`src/rtl/div_pkg.sv`:
```
// Shared types and sizing for the restoring divider.
package div_pkg;

  typedef enum logic [1:0] {
    IDLE,
    CALC,
    FINISH
  } div_state_t;

  localparam int DIV_W     = 32;
  localparam int DIV_ITERS = 32;
  localparam int CNT_W     = 6;

endpackage

```
`src/rtl/div_step.sv`:
```
// One restoring-division iteration: trial-subtract |b| from the shifted partial remainder.
module div_step #(
  parameter int WIDTH = 32
) (
  input  logic [WIDTH:0]   rem_sh_i,
  input  logic [WIDTH-1:0] bmag_i,
  output logic [WIDTH-1:0] rem_o,
  output logic             q_bit_o
);

  // Compare at WIDTH+1 bits so a shifted remainder above 2^WIDTH cannot wrap.
  assign q_bit_o = (rem_sh_i >= {1'b0, bmag_i});
  assign rem_o   = WIDTH'(q_bit_o ? (rem_sh_i - {1'b0, bmag_i}) : rem_sh_i);

endmodule

```
`src/rtl/div_unit.sv`:
```
// DIV/DIVU restoring divider, one quotient bit per cycle, 34-cycle back-to-back throughput.
// Optional DIV_BY_ZERO_FLAG_EN: div_by_zero output and a short path for a zero divisor.
module div_unit
  import div_pkg::*;
#(
  parameter int WIDTH = DIV_W,
  parameter int ITERS = DIV_ITERS
) (
  input  logic             clk,
  input  logic             rst_n,
  input  logic             start,
  input  logic             is_signed,
  input  logic [WIDTH-1:0] dividend,
  input  logic [WIDTH-1:0] divisor,
  output logic [WIDTH-1:0] quotient,
  output logic [WIDTH-1:0] remainder,
  output logic             busy,
  output logic             done
`ifdef DIV_BY_ZERO_FLAG_EN
  ,
  output logic             div_by_zero
`endif
);

  div_state_t       state_q, state_d;
  logic [CNT_W-1:0] cnt_q, cnt_d;
  logic [WIDTH-1:0] rem_q, rem_d;
  logic [WIDTH-1:0] quo_q, quo_d;
  logic [WIDTH-1:0] bmag_q, bmag_d;
  logic             sa_q, sa_d;
  logic             sb_q, sb_d;
  logic [WIDTH-1:0] quotient_q, quotient_d;
  logic [WIDTH-1:0] remainder_q, remainder_d;
  logic             busy_q, busy_d;
  logic             done_q, done_d;
`ifdef DIV_BY_ZERO_FLAG_EN
  logic             dbz_q, dbz_d;
  logic [WIDTH-1:0] a_q, a_d;
`endif

  logic [WIDTH-1:0] step_rem;
  logic             step_bit;
  logic             a_neg;
  logic             b_neg;

  div_step #(
    .WIDTH(WIDTH)
  ) u_step (
    .rem_sh_i(({rem_q, quo_q[WIDTH-1]})),
    .bmag_i  (bmag_q),
    .rem_o   (step_rem),
    .q_bit_o (step_bit)
  );

  assign a_neg = is_signed & dividend[WIDTH-1];
  assign b_neg = is_signed & divisor[WIDTH-1];

  always_comb begin
    state_d     = state_q;
    cnt_d       = cnt_q;
    rem_d       = rem_q;
    quo_d       = quo_q;
    bmag_d      = bmag_q;
    sa_d        = sa_q;
    sb_d        = sb_q;
    quotient_d  = quotient_q;
    remainder_d = remainder_q;
    busy_d      = (state_q != IDLE);
    done_d      = 1'b0;
`ifdef DIV_BY_ZERO_FLAG_EN
    dbz_d       = dbz_q;
    a_d         = a_q;
`endif

    case (state_q)
      IDLE: begin
        if (start) begin
          quo_d   = a_neg ? -dividend : dividend;
          bmag_d  = b_neg ? -divisor : divisor;
          sa_d    = a_neg;
          sb_d    = b_neg;
          rem_d   = '0;
          cnt_d   = '0;
          state_d = CALC;
`ifdef DIV_BY_ZERO_FLAG_EN
          dbz_d   = (divisor == '0);
          a_d     = dividend;
`endif
        end
      end

      CALC: begin
`ifdef DIV_BY_ZERO_FLAG_EN
        // A zero divisor spends a single cycle here without iterating.
        if (dbz_q) begin
          state_d = FINISH;
        end else
`endif
        begin
          rem_d = step_rem;
          quo_d = {quo_q[WIDTH-2:0], step_bit};
          if (cnt_q == CNT_W'(ITERS - 1)) begin
            state_d = FINISH;
          end else begin
            cnt_d = cnt_q + CNT_W'(1);
          end
        end
      end

      FINISH: begin
        quotient_d  = (sa_q ^ sb_q) ? -quo_q : quo_q;
        remainder_d = sa_q ? -rem_q : rem_q;
`ifdef DIV_BY_ZERO_FLAG_EN
        if (dbz_q) begin
          quotient_d  = '1;
          remainder_d = a_q;
        end
`endif
        done_d  = 1'b1;
        state_d = IDLE;
      end

      default: state_d = IDLE;
    endcase
  end

  always_ff @(posedge clk) begin
    if (!rst_n) begin
      state_q     <= IDLE;
      cnt_q       <= '0;
      rem_q       <= '0;
      quo_q       <= '0;
      bmag_q      <= '0;
      sa_q        <= 1'b0;
      sb_q        <= 1'b0;
      quotient_q  <= '0;
      remainder_q <= '0;
      busy_q      <= 1'b0;
      done_q      <= 1'b0;
`ifdef DIV_BY_ZERO_FLAG_EN
      dbz_q       <= 1'b0;
      a_q         <= '0;
`endif
    end else begin
      state_q     <= state_d;
      cnt_q       <= cnt_d;
      rem_q       <= rem_d;
      quo_q       <= quo_d;
      bmag_q      <= bmag_d;
      sa_q        <= sa_d;
      sb_q        <= sb_d;
      quotient_q  <= quotient_d;
      remainder_q <= remainder_d;
      busy_q      <= busy_d;
      done_q      <= done_d;
`ifdef DIV_BY_ZERO_FLAG_EN
      dbz_q       <= dbz_d;
      a_q         <= a_d;
`endif
    end
  end

  assign quotient  = quotient_q;
  assign remainder = remainder_q;
  assign busy      = busy_q;
  assign done      = done_q;
`ifdef DIV_BY_ZERO_FLAG_EN
  assign div_by_zero = dbz_q;
`endif

endmodule
```
`config.mk`:
```
export PLATFORM = ihp-sg13g2
export DESIGN_NAME = div_unit
export DESIGN_NICKNAME = d
export VERILOG_FILES = /design/src/rtl/div_pkg.sv /design/src/rtl/div_step.sv /design/src/rtl/div_unit.sv
export SDC_FILE = /design/constraint.sdc
export NUM_CORES = 1
export LEC_CHECK = 0
export ABC_AREA = 0
export BUFFER_PORTS_ARGS = -buffer_cell sg13g2_buf_1
export CORE_MARGIN = 25
export CORE_UTILIZATION = 54
export CTS_CLUSTER_SIZE = 6
export DETAILED_ROUTE_END_ITERATION = 12
export HOLD_SLACK_MARGIN = 0.12
export PLACE_DENSITY = 0.81
export RECOVER_POWER = 50
export SETUP_SLACK_MARGIN = 0.05
export SYNTH_ARGS = -nofsm -noshare
export SYNTH_HDL_FRONTEND = slang
export SYNTH_SLANG_ARGS = --single-unit
export TNS_END_PERCENT = 100
```
`constraint.sdc`:
```
create_clock -name clk -period 2.4 [get_ports clk]
set_input_delay 0.48 -clock clk [delete_from_list [all_inputs] [get_ports clk]]
set_output_delay 0.48 -clock clk [all_outputs]
set_load 0.005 [all_outputs]
```
# == Yosys cells after proc, flatten, opt, wreduce, memory -nomap -nowiden ==
# Cells that the tools add are included.
# totals
input_bits,68
reg_bits,172
output_inout_bits,66
# op_classes
n_mux,16
reduce_logical,7
eq_ne,6
n_addsub,6
bitwise,3
n_lt_le_gt_ge,1
# op_table
cell,n
$mux W32,7
$neg A32 Y32,4
$pmux W32 S2,2
$ge A33 B32 Y1,1
$sub A32 B32 Y32,1
$mux W6,2
$pmux W6 S2,1
$add A6 B1 Y6 const B,1
$eq A6 B5 Y1 const B,1
$ne A2 B2 Y1 const B,3
$reduce_and A2 Y1,3
$mux W2,2
$pmux W2 S2,1
$reduce_bool A2 Y1,2
$reduce_and A3 Y1,1
$and A1 B1 Y1,2
$eq A2 B1 Y1 const B,1
$eq A2 B2 Y1 const B,1
$logic_not A2 Y1,1
$mux W1,1
$xor A1 B1 Y1,1

# == Longest topological paths before layout ==
# Gate-level depths: netlist (run 1).
# logic_depth
ltp_word,4
ltp_mapped,17

# == Cells and area by module ==
# Synthesis (run 1) repeated with hierarchy kept, for this count alone.
# unflattened
cells_unflattened,1740
hier_area_um2,24277.5
# modules_own_cells
mod,cells_each,seq_area_each_um2,area_each_um2,n_inst
div_unit,1299,8426.1,19543.9,1
div_step,441,0.0,4733.7,1

# == Least setup slack after synthesis (run 1) ==
# Ideal clock, no wire load.
# synth_timing
path_type,input to register
start,input port dividend[1]
end,register quo_q[31]
t_required_ns,2.274
slack_ns,0.112
arrival_time_ns,2.162
setup_ns,0.126
stages,13
path_cell_list,nor4_2 and4_1 nand4_1 or4_1 buf_1 nor3_1 nor2b_1 nand2b_1 nor4_1 nand2b_1 o21ai_1 nand3_1 a21oi_1
# synth_between
elab_chain_len,4
# synth_rtl
element,line,rtl
start: declaration,div_unit.sv:13,"input logic [WIDTH-1:0] dividend,"
$neg A32 Y32,div_unit.sv:78,quo_d = a_neg ? -dividend : dividend;
$mux W32,div_unit.sv:78,
$mux W32,div_unit.sv:77,if (start) begin
$pmux W32 S2,div_unit.sv:75,case (state_q)
end signal: assignment,div_unit.sv:148,quo_q <= quo_d;
end: declaration,div_unit.sv:28,"logic [WIDTH-1:0] quo_q, quo_d;"
# Every way passes these cells. The select of a mux whose other input is x is not followed.
# A chain may end at the register's enable or synchronous reset.

# == Final worst setup path (run 1) ==
# layout_timing
start,register quo_q[1]
end,"register quotient_q[31], in the netlist quotient[31]"
# layout_between
elab_chain_len,2
# layout_rtl
element,line,rtl
$neg A32 Y32,div_unit.sv:111,quotient_d = (sa_q ^ sb_q) ? -quo_q : quo_q;
$mux W32,div_unit.sv:111,
end signal: assignment,div_unit.sv:152,quotient_q <= quotient_d;
end: declaration,div_unit.sv:32,"logic [WIDTH-1:0] quotient_q, quotient_d;"
# Every way passes these cells.

==> reports/results.ini, run 1 <==
[outcome]
status=finished, violations left
violations=fanout limit

[drt]
dr_wl_metal3_um=19400
ant_nets=0
vias=11294
routedWlPerCell_um=24.4
drt_iter0_markers=713
drt-total-wl_um=46900
metal2_length_um=25200
dr.pass1.iters=5
wl_metal4_um=2410
viasPerCell=5.86
drc=0

[timing]
rsz0062_at_grt=yes
fin_setup_tns_ns=0
fin_crit_ns=2.32
drv_fanout=1
hold_viol=0
finalCritPeriodShare_pct=96.8
fmax_mhz=430
holdWs_ns=0.286
worst_pin_slew_ns=0.415
setup_viol=0
finClkSkew_ns=0.0144
slew_violations=0
max_slew_margin_pct=83.5

[yosys]
synth_cells=1516
ys.warnings.count=1
ys_ff_latch=172
synth_area_um2=21000
ys_types=33
synth-seq-area-share_pct=40.0
synth_top_flop_cell=dfrbpq_1
postSynthAreaPerCell_um2=13.9
netlist_top_cells_count=nor2_1 (228), dfrbpq_1 (172), nand2_1 (156)
yosys.area.top_type_share_pct=40.0
synth.most_common_cell=nor2_1
synth_largest_area_cell=dfrbpq_1
ys_top_cells_by_area=dfrbpq_1 (40%), xnor2_1 (8.4%), nor2_1 (7.9%)

[floorplan]
pin_count=134
n_tap_cell=0
core_um2=37900
die_w_um=247
die-area_um2=61200
initial_core_util_pct=55.5
num_rows=51
die_y_um=247

[clocking]
clk_latency_ns=0.38
clkSinkCount=172
clkTransAtPathRegs_ns=0.03
cts_tree=done
cts_hold_buf=0
cts_buffers=49
htreeDepth=5
ctsRootBufferMaster=buf_8
clock_path_buffers=3

[critical_path]
cp_num_buf_inv=0
critPathMaxFanout=5
critical-path-slowest-cell=and4_1
endpoint_kind=flip-flop
worstSetupStartpointType=flip-flop
slowest_delay_ns=0.23
path_delay_family=simple AND/OR/NAND/NOR gates
critPathRequiredTime_ns=2.64
r2r_slack_ns=0.08
path_cells=nor4_2 > and4_1 > nand4_1 > nor4_2 > nand3b_1 > or4_1 > or4_1 > nor3_2 > nand2b_1 > o21ai_1 > xor2_1 > o21ai_1
crit_type=flip-flop to flip-flop
cp_data_arrival_time_ns=2.57

[pwr]
cellLeakagePower_nw=926
power.density_nw_per_um2=307
ir_worst_vdd_mv=8.63
total_power_mw=7.74

[global_routing]
grt_pass1_vias=11106
grt_pass1_wl_um=72600
grt_overflow_total=0
globalRouteTotalUtil_pct=9.95
grt_max_degree=17
antenna_found_initial=0

[finish]
area_growth_pct=19.7
drive_above_1_share_pct=5.09
final_area_um2=25200
antennaDiodeCount=0
fin_cells=1926
layout.nets=1984

[place]
post_dp_cell_area_um2=23400
dp_cells=1839
place.gp.congestion=0.525
dp_hpwl_um=37100
io_buffers=133

[hold_path]
hold_class=flip-flop to flip-flop

[flow_run]
drv_cap=0

==> area by class of cell <==
class | instances | area (µm²)
multi-input cells | 1155 | 11300
repair buffers | 310 | 2320
clock inverters | 12 | 65.3
fillers | 1920 | 12700
tie cells | 172 | 1250
flip-flops and latches | 172 | 8440
inverters | 56 | 305
clock buffers | 49 | 1500
==> cells in the final DEF (no fill, tap or decap), drive strengths merged, types with 22 or more instances in the layout <==
| master | count |
|---|---|
| dfrbpq | 172 |
| nand4 | 22 |
| a21oi | 88 |
| o21ai | 146 |
| nor4 | 30 |
| nor2b | 31 |
| nor3 | 90 |
| inv | 68 |
| nand2b | 47 |
| a22oi | 33 |
| xnor2 | 122 |
| nand3 | 27 |
| xor2 | 54 |
| buf | 359 |
| tiehi | 172 |
| nor2 | 228 |
| nand2 | 158 |
==> stage by stage <==
stage                     setup WS [ns]  util (%)
after global placement          -0.0553      61.6
final                            0.0764      66.4
after CTS                        0.0594      65.8
after detailed placement         -0.168      61.6
after global routing            -0.0843      66.4
after floorplan                   0.112         -
==> state kept, by name, indices dropped and copies added (netlist names) <==
register   cells
bmag_q        32
quo_q         32
quotient      32
rem_q         32
remainder     32
cnt_q          6
state_q        2
busy           1
done           1
sa_q           1
sb_q           1
==> path summary, 6_finish.rpt <==
| path | endpoint | from | cells past startpoint |
|---|---|---|---|
| worst min register to register | remainder[27] | remainder[27] | 2 |
| worst max register to register | quotient[31] | quo_q[1] | 12 |
| worst min-delay path | remainder[27] | remainder[27] | 2 |
| worst max-delay path | quotient[31] | quo_q[1] | 12 |
==> worst register-to-register path, delay by kind of cell, from the launching register on <==
| kind | cells | stage delay, ns |
|---|---|---|
| DFF | 1 | 0.20 |
| xor gates and xnor gates | 1 | 0.17 |
| and+or+nand+nor | 9 | 1.60 |
| AOI/OAI and AO/OA | 2 | 0.22 |
==> power breakdown <==
group	total, mW	internal, mW	switching, mW
Sequential	4.07	4.00	0.0754
Clock	2.95	1.99	0.957
Combinational	0.712	0.279	0.432
Total	7.74	6.27	1.46
==> metal layers <==
metal	up-vias	track usage (%)	part of all wire [%]
Metal3	407	14.8	41
Metal4	2	0.0914	5.1
Metal5	-	0	0.036
Metal2	5062	26.1	54
Metal1	5823	-	-
==> timing repair <==
item | CTS | global route
pin swaps | 6 | 20
setup buffers | 3 | 23
gates cloned | 0 | 0
gates resized for setup | 0 | 22
setup endpoints to repair | 3 | 43
==> cells by family after synthesis <==
kind of cell / share of synthesized area (%)
xor+xnor: 12.1
buf+inv: 6.45
mux: 0.259
simple gates: 27.9
compound gates: 13.2
flops: 40.0
other cells: 0.0345
Power figures use the tool's default switching activity.
==> run 2, diff against run 1 <==
--- a/config.mk
+++ b/config.mk
@@ -12,6 +12,7 @@
 export CTS_CLUSTER_SIZE = 6
 export DETAILED_ROUTE_END_ITERATION = 12
 export HOLD_SLACK_MARGIN = 0.12
+export MAX_ROUTING_LAYER = Metal4
 export PLACE_DENSITY = 0.81
 export RECOVER_POWER = 50
 export SETUP_SLACK_MARGIN = 0.05
==> run 2 against run 1 <==
Compared with the run above:
- the flow still finishes with violations (fanout limit)
- sequential power barely moved
- wire length decreased by 0.10%
- core utilization about the same
- final cell count decreased by 0.10%
- worst hold slack barely moved
- power about the same
- clock-buffer cell count unchanged
- first-iteration DRC count up 3.4%
- largest cell class unchanged
==> reports/results.ini, run 2 (synthesized netlist as in run 1, its figures left out) <==
[global_routing]
antenna_found_initial=0  ; unchanged
globalRouteTotalUtil_pct=13.8  ; +3.8 points
grt_max_degree=17  ; unchanged
grt_overflow_total=0  ; unchanged
grt_pass1_vias=11175  ; +0.62%
grt_pass1_wl_um=72800  ; +0.26%

[timing]
finalCritPeriodShare_pct=97.0  ; +0.17 points
rsz0062_at_grt=yes
fmax_mhz=430  ; -0.17%
finClkSkew_ns=0.0138  ; -0.000560 ns
setup_viol=0  ; unchanged
worst_pin_slew_ns=0.419  ; +0.00417 ns
slew_violations=0  ; unchanged
max_slew_margin_pct=83.3  ; -0.17 points
drv_fanout=1  ; unchanged
hold_viol=0  ; unchanged
fin_crit_ns=2.33  ; +0.00401 ns

[place]
io_buffers=133  ; unchanged
place.gp.congestion=0.651  ; +24%
dp_hpwl_um=37100  ; unchanged
post_dp_cell_area_um2=23400  ; unchanged

[critical_path]
endpoint_kind=flip-flop
critPathMaxFanout=4  ; -1
worstSetupStartpointType=flip-flop
critPathRequiredTime_ns=2.64  ; about the same
cp_data_arrival_time_ns=2.57  ; about the same
crit_type=flip-flop to flip-flop

[finish]
antennaDiodeCount=0  ; unchanged
fillCellCount=1922  ; +0.10%
area_growth_pct=19.6  ; about the same
layout.nets=1982  ; -0.10%
layout_commonest_cell=buf_1
drive_above_1_share_pct=5.04  ; -0.047 points
final_area_um2=25200  ; about the same
layout_common_cells=buf_1 (289), nor2_1 (227), tiehi (172)

[clocking]
ctsRootBufferMaster=buf_8
clkTransAtPathRegs_ns=0.03  ; about the same
htreeDepth=5  ; unchanged
cts_tree=done
clkSinkCount=172  ; unchanged
clock_path_buffers=3  ; unchanged
clk_latency_ns=0.38  ; about the same
cts_buffers=49  ; unchanged

[pwr]
cellLeakagePower_nw=926  ; about the same
power.density_nw_per_um2=307  ; about the same
total_power_mw=7.73  ; about the same
ir_worst_vdd_mv=8.63  ; about the same

[drt]
viasPerCell=5.91  ; +0.72%
dr_wl_metal3_um=19500  ; +0.54%
ant_nets=0  ; unchanged
vias=11363  ; +0.61%
drt-total-wl_um=46900  ; -0.10%
drc=0  ; unchanged
metal2_length_um=25100  ; -0.10%
drt_iter0_markers=737  ; +3.4%
routedWlPerCell_um=24.4  ; about the same
dr.pass1.iters=5  ; unchanged
wl_metal4_um=2300  ; -4.5%

[flow_run]
drv_cap=0  ; unchanged

[hold_path]
hold_class=flip-flop to flip-flop

[floorplan]
n_tap_cell=0  ; unchanged
die_w_um=247  ; unchanged
num_rows=51  ; unchanged
core_um2=37900  ; unchanged
die-area_um2=61200  ; unchanged
pin_count=134  ; unchanged
initial_core_util_pct=55.5  ; unchanged
die_y_um=247  ; unchanged

[outcome]
status=finished, violations left
violations=fanout limit

run 2: metrics by stage:
stage / hold WS, ns / setup TNS (ns) / instances / setup WS [ns] / utilization (%)
floorplan: 0.252 / 0 / 1687 / 0.112 / -
global placement: 0.265 / -0.102 / 1839 / -0.0553 / 61.6
detailed placement: 0.268 / -0.743 / 1839 / -0.168 / 61.6
CTS: 0.285 / 0 / 1903 / 0.0594 / 65.8
global route: 0.293 / -0.352 / 1924 / -0.0887 / 66.4
finish: 0.286 / 0 / 1924 / 0.0724 / 66.4
run 2: critical path: stages, from the launching register on:
cell	delay [ns]
dfrbpq_1	0.23
nor4_2	0.14
and4_1	0.23
nand4_1	0.17
nor4_2	0.20
nand3b_1	0.19
or4_1	0.22
or4_1	0.22
nor3_2	0.11
nand2b_1	0.09
o21ai_1	0.15
xor2_1	0.17
o21ai_1	0.07
run 2: timing repair:
action,4_1_cts,5_1_grt
endpoints found under the setup margin,3,42
hold buffers,0,0
resized for setup,0,20
setup buffers,3,21
pin swaps,6,19
run 2: final timing paths:
path | start | end | slack (ns) | cells after the start
worst max-delay path | quo_q[3] | quotient[31] | 0.07 | 12
worst min-delay path | remainder[27] | remainder[27] | 0.29 | 2
worst max register to register | quo_q[3] | quotient[31] | 0.07 | 12
worst min register to register | remainder[27] | remainder[27] | 0.29 | 2
run 2: layout make-up:
cell class,instances,area (µm²),area share (%)
multi-input combinational,1155,11300,44.9
sequential,172,8440,33.5
timing repair buffer,308,2310,9.17
clock buffer,49,1500,5.97
tie,172,1250,4.96
inverter,56,305,1.21
clock inverter,12,65.3,0.259
run 2: routing by layer:
layer   GRT usage [%]  up-vias  share of wire, %
Metal1              -     5824                 -
Metal5              -        -                 0
Metal3           14.8      397                42
Metal4         0.0914        0               4.9
Metal2           26.1     5142                54
run 2: power by group:
| part | switching [mW] | internal [mW] | total [mW] |
|---|---|---|---|
| registers | 0.0750 | 4.00 | 4.07 |
| logic | 0.433 | 0.279 | 0.711 |
| clock network | 0.951 | 1.99 | 2.94 |
==> run 3, diff against run 2 <==
--- a/config.mk
+++ b/config.mk
@@ -8,15 +8,16 @@
 export ABC_AREA = 0
 export BUFFER_PORTS_ARGS = -buffer_cell sg13g2_buf_1
 export CORE_MARGIN = 25
-export CORE_UTILIZATION = 54
+export CORE_UTILIZATION = 55
 export CTS_CLUSTER_SIZE = 6
 export DETAILED_ROUTE_END_ITERATION = 12
 export HOLD_SLACK_MARGIN = 0.12
 export MAX_ROUTING_LAYER = Metal4
-export PLACE_DENSITY = 0.81
+export PLACE_DENSITY = 0.82
 export RECOVER_POWER = 50
 export SETUP_SLACK_MARGIN = 0.05
 export SYNTH_ARGS = -nofsm -noshare
 export SYNTH_HDL_FRONTEND = slang
+export SYNTH_HIERARCHICAL = 1
 export SYNTH_SLANG_ARGS = --single-unit
 export TNS_END_PERCENT = 100
==> run 3 against run 2 <==
Compared with the run above:
- the flow still finishes with violations (fanout limit)
- via count up 24%
- critical path depth up 3
- sequential share of layout area down 3.4 points
- global-route usage up 1.2 points
- sequential power about the same
- area after synthesis up 15%
- critical endpoint is now rem_q[24]
- largest power group unchanged
- highest routed layer unchanged
==> reports/results.ini, run 3 <==
[outcome]
status=finished, violations left
violations=fanout limit

[global_routing]
globalRouteTotalUtil_pct=14.9  ; +1.2 points
use_metal2_pct=26.8  ; +0.70 points
antenna_found_initial=0  ; unchanged
grt_pass1_vias=13390  ; +20%
grt_max_degree=17  ; unchanged
grt_overflow_total=0  ; unchanged
metal4_usage_pct=0.448  ; +0.36 points
gr-max-usage-layer=Metal2
metal3_usage_pct=17.0  ; +2.2 points
grt_pass1_wl_um=88900  ; +22%

[drt]
drc=0  ; unchanged
drt-total-wl_um=57600  ; +23%
ant_nets=0  ; unchanged
drt_iter0_markers=1276  ; +73%
routedWlPerCell_um=26.9  ; +10%
viasPerCell=6.56  ; +11%
dr.pass1.iters=5  ; unchanged
vias=14056  ; +24%

[critical_path]
crit_start=rem_q[7]
r2r_slack_ns=0.03  ; -0.04 ns
r2r-start=rem_q[7]
cp_data_arrival_time_ns=2.62  ; +0.05 ns
critPathRequiredTime_ns=2.66  ; +0.02 ns
endpoint_kind=flip-flop
worstSetupStartpointType=flip-flop
crit_type=flip-flop to flip-flop
critPathMaxFanout=7  ; +3

[timing]
worst_pin_slew_ns=0.701  ; +0.282 ns
hold_viol=0  ; unchanged
fin_crit_ns=2.37  ; +0.0375 ns
drv_fanout=1  ; unchanged
setup_viol=0  ; unchanged
rsz0062_at_grt=yes
finalCritPeriodShare_pct=98.5  ; +1.6 points
slew_violations=0  ; unchanged
finalWorstSetupSlack_ns=0.0349  ; -0.0375 ns
max_slew_margin_pct=72.1  ; -11 points
fmax_mhz=423  ; -1.6%
finClkSkew_ns=0.00759  ; -0.00620 ns

[flow_run]
drv_cap=0  ; unchanged

[clocking]
cts_buffers=49  ; unchanged
cts_tree=done
htreeDepth=5  ; unchanged
clk_latency_ns=0.38  ; about the same
cts_hold_buf=0  ; unchanged
clock_path_buffers=3  ; unchanged
clkSinkCount=172  ; unchanged
ctsRootBufferMaster=buf_8
clkTransAtPathRegs_ns=0.03  ; about the same

[yosys]
synth.most_common_cell=dfrbpq_1
synth-seq-area-share_pct=34.7  ; -5.3 points
ys_top_cells_by_area=dfrbpq_1 (35%), xnor2_1 (5.1%), o21ai_1 (4.9%)
netlist_top_cells_count=dfrbpq_1 (172), o21ai_1 (130), nor2_1 (122)
ys_ff_latch=172  ; unchanged
yosys.area.top_type_share_pct=34.7  ; -5.3 points
ys.warnings.count=4  ; +3
synth_largest_area_cell=dfrbpq_1
synth_area_um2=24300  ; +15%
synth_top_flop_cell=dfrbpq_1
synth_cells=1740  ; +15%
postSynthAreaPerCell_um2=14.0  ; +0.50%
ys_types=41  ; +24%

[finish]
final_core_util_pct=64.3  ; -2.1 points
antennaDiodeCount=0  ; unchanged
drive_above_1_share_pct=4.99  ; -0.049 points
area_growth_pct=15.2
fillCellCount=2244  ; +17%
layout.nets=2201  ; +11%
layout_commonest_cell=buf_1
layout_common_cells=buf_1 (332), tiehi (172), dfrbpq_1 (166)

[floorplan]
n_tap_cell=0  ; unchanged
pin_count=134  ; unchanged
die-area_um2=67700  ; +11%
initial_core_util_pct=55.8  ; +0.32 points
die_w_um=260  ; +5.1%
core_um2=43500  ; +15%
die_y_um=260  ; +5.1%
num_rows=55  ; +7.8%

[pwr]
cellLeakagePower_nw=1110  ; +20%
power.density_nw_per_um2=290  ; -5.5%
ir_worst_vdd_mv=11.9  ; +38%

[place]
io_buffers=133  ; unchanged
place.gp.congestion=0.646  ; -0.84%
dp_hpwl_um=45700  ; +23%
place_ws_ns=0.0211  ; +0.189 ns

[hold_path]
min-delay-start=quotient[16]
hold_class=flip-flop to flip-flop

-- run 3: cell count changes in the layout (fill, tap and decap cells not counted), moves of 35 or more --
| cell | previous run | this run |
|---|---|---|
| nand2_1 | 155 | 96 |
| buf_1 | 289 | 332 |
| nand3_1 | 27 | 113 |
| nor2_1 | 227 | 122 |
| a22oi_1 | 33 | 73 |
| xnor2_1 | 122 | 86 |
| nand4_1 | 22 | 57 |
-- run 3: area by class of cell --
cell class	instances	area, µm²	share of cell area [%]
sequential	172	8440	30.2
multi-input combinational	1307	13700	48.9
clock buffer	49	1500	5.38
tie	172	1250	4.46
clock inverter	12	65.3	0.234
timing repair buffer	342	2560	9.17
inverter	89	486	1.74
-- run 3: cell families (layout without fill, tap and decap cells) --
group	Yosys count	count (layout)	synth area share [%]
simple gates	794	794	31.5
compound gates	357	357	14.7
buf+inv	260	492	9.30
flops	172	172	34.7
xor+xnor	129	129	7.71
mux	27	27	2.02
other cells	1	172	0.0299
-- run 3: stage by stage --
step | TNS, ns | cell area (µm²) | hold slack, ns | std cells | power (mW)
detailed placement | 0 | 26100 | 0.278 | 2062 | 5.11
finish | 0 | 28000 | 0.283 | 2143 | 8.12
CTS | 0 | 27700 | 0.285 | 2125 | 8.07
floorplan | 0 | 25500 | 0.259 | 1911 | 4.88
global placement | 0 | 26100 | 0.270 | 2062 | 5.07
global route | -0.721 | 28000 | 0.303 | 2143 | 8.36
-- run 3: path summary, 6_finish.rpt --
check,to,cells after the start
hold reg to reg,quotient[16],2
setup / recovery,rem_q[24],15
setup reg to reg,rem_q[24],15
hold / removal,quotient[16],2
-- run 3: repair_timing --
action / 4_1_cts / 5_1_grt
setup endpoints to repair: 14 / 30
gates resized for setup: 3 / 30
setup buffers: 2 / 18
pin swaps: 2 / 26
-- run 3: metal layers --
metal	vias to the layer above	routed length, µm
Metal5	-	0
Metal4	0	3990
Metal3	706	25400
Metal2	6461	28200
Metal1	6889	-
-- run 3: critical path, stage by stage, from the launching register on --
cell and delay (ns):
dfrbpq_1 0.20, xor2_1 0.13, nor4_2 0.22, buf_1 0.13, nand4_1 0.14, a21oi_2 0.09
or4_1 0.15, o21ai_1 0.16, nand4_1 0.08, and4_2 0.20, a21o_2 0.20, buf_8 0.12
nand3_1 0.13, xnor2_1 0.14, a22oi_1 0.10, inv_1 0.05
-- run 3: where the power goes --
part / switching (mW) / internal, mW / total (mW)
combinational: 0.650 / 0.407 / 1.06
clock: 0.974 / 1.99 / 2.97
sequential: 0.0898 / 4.01 / 4.10
total: 1.71 / 6.41 / 8.12
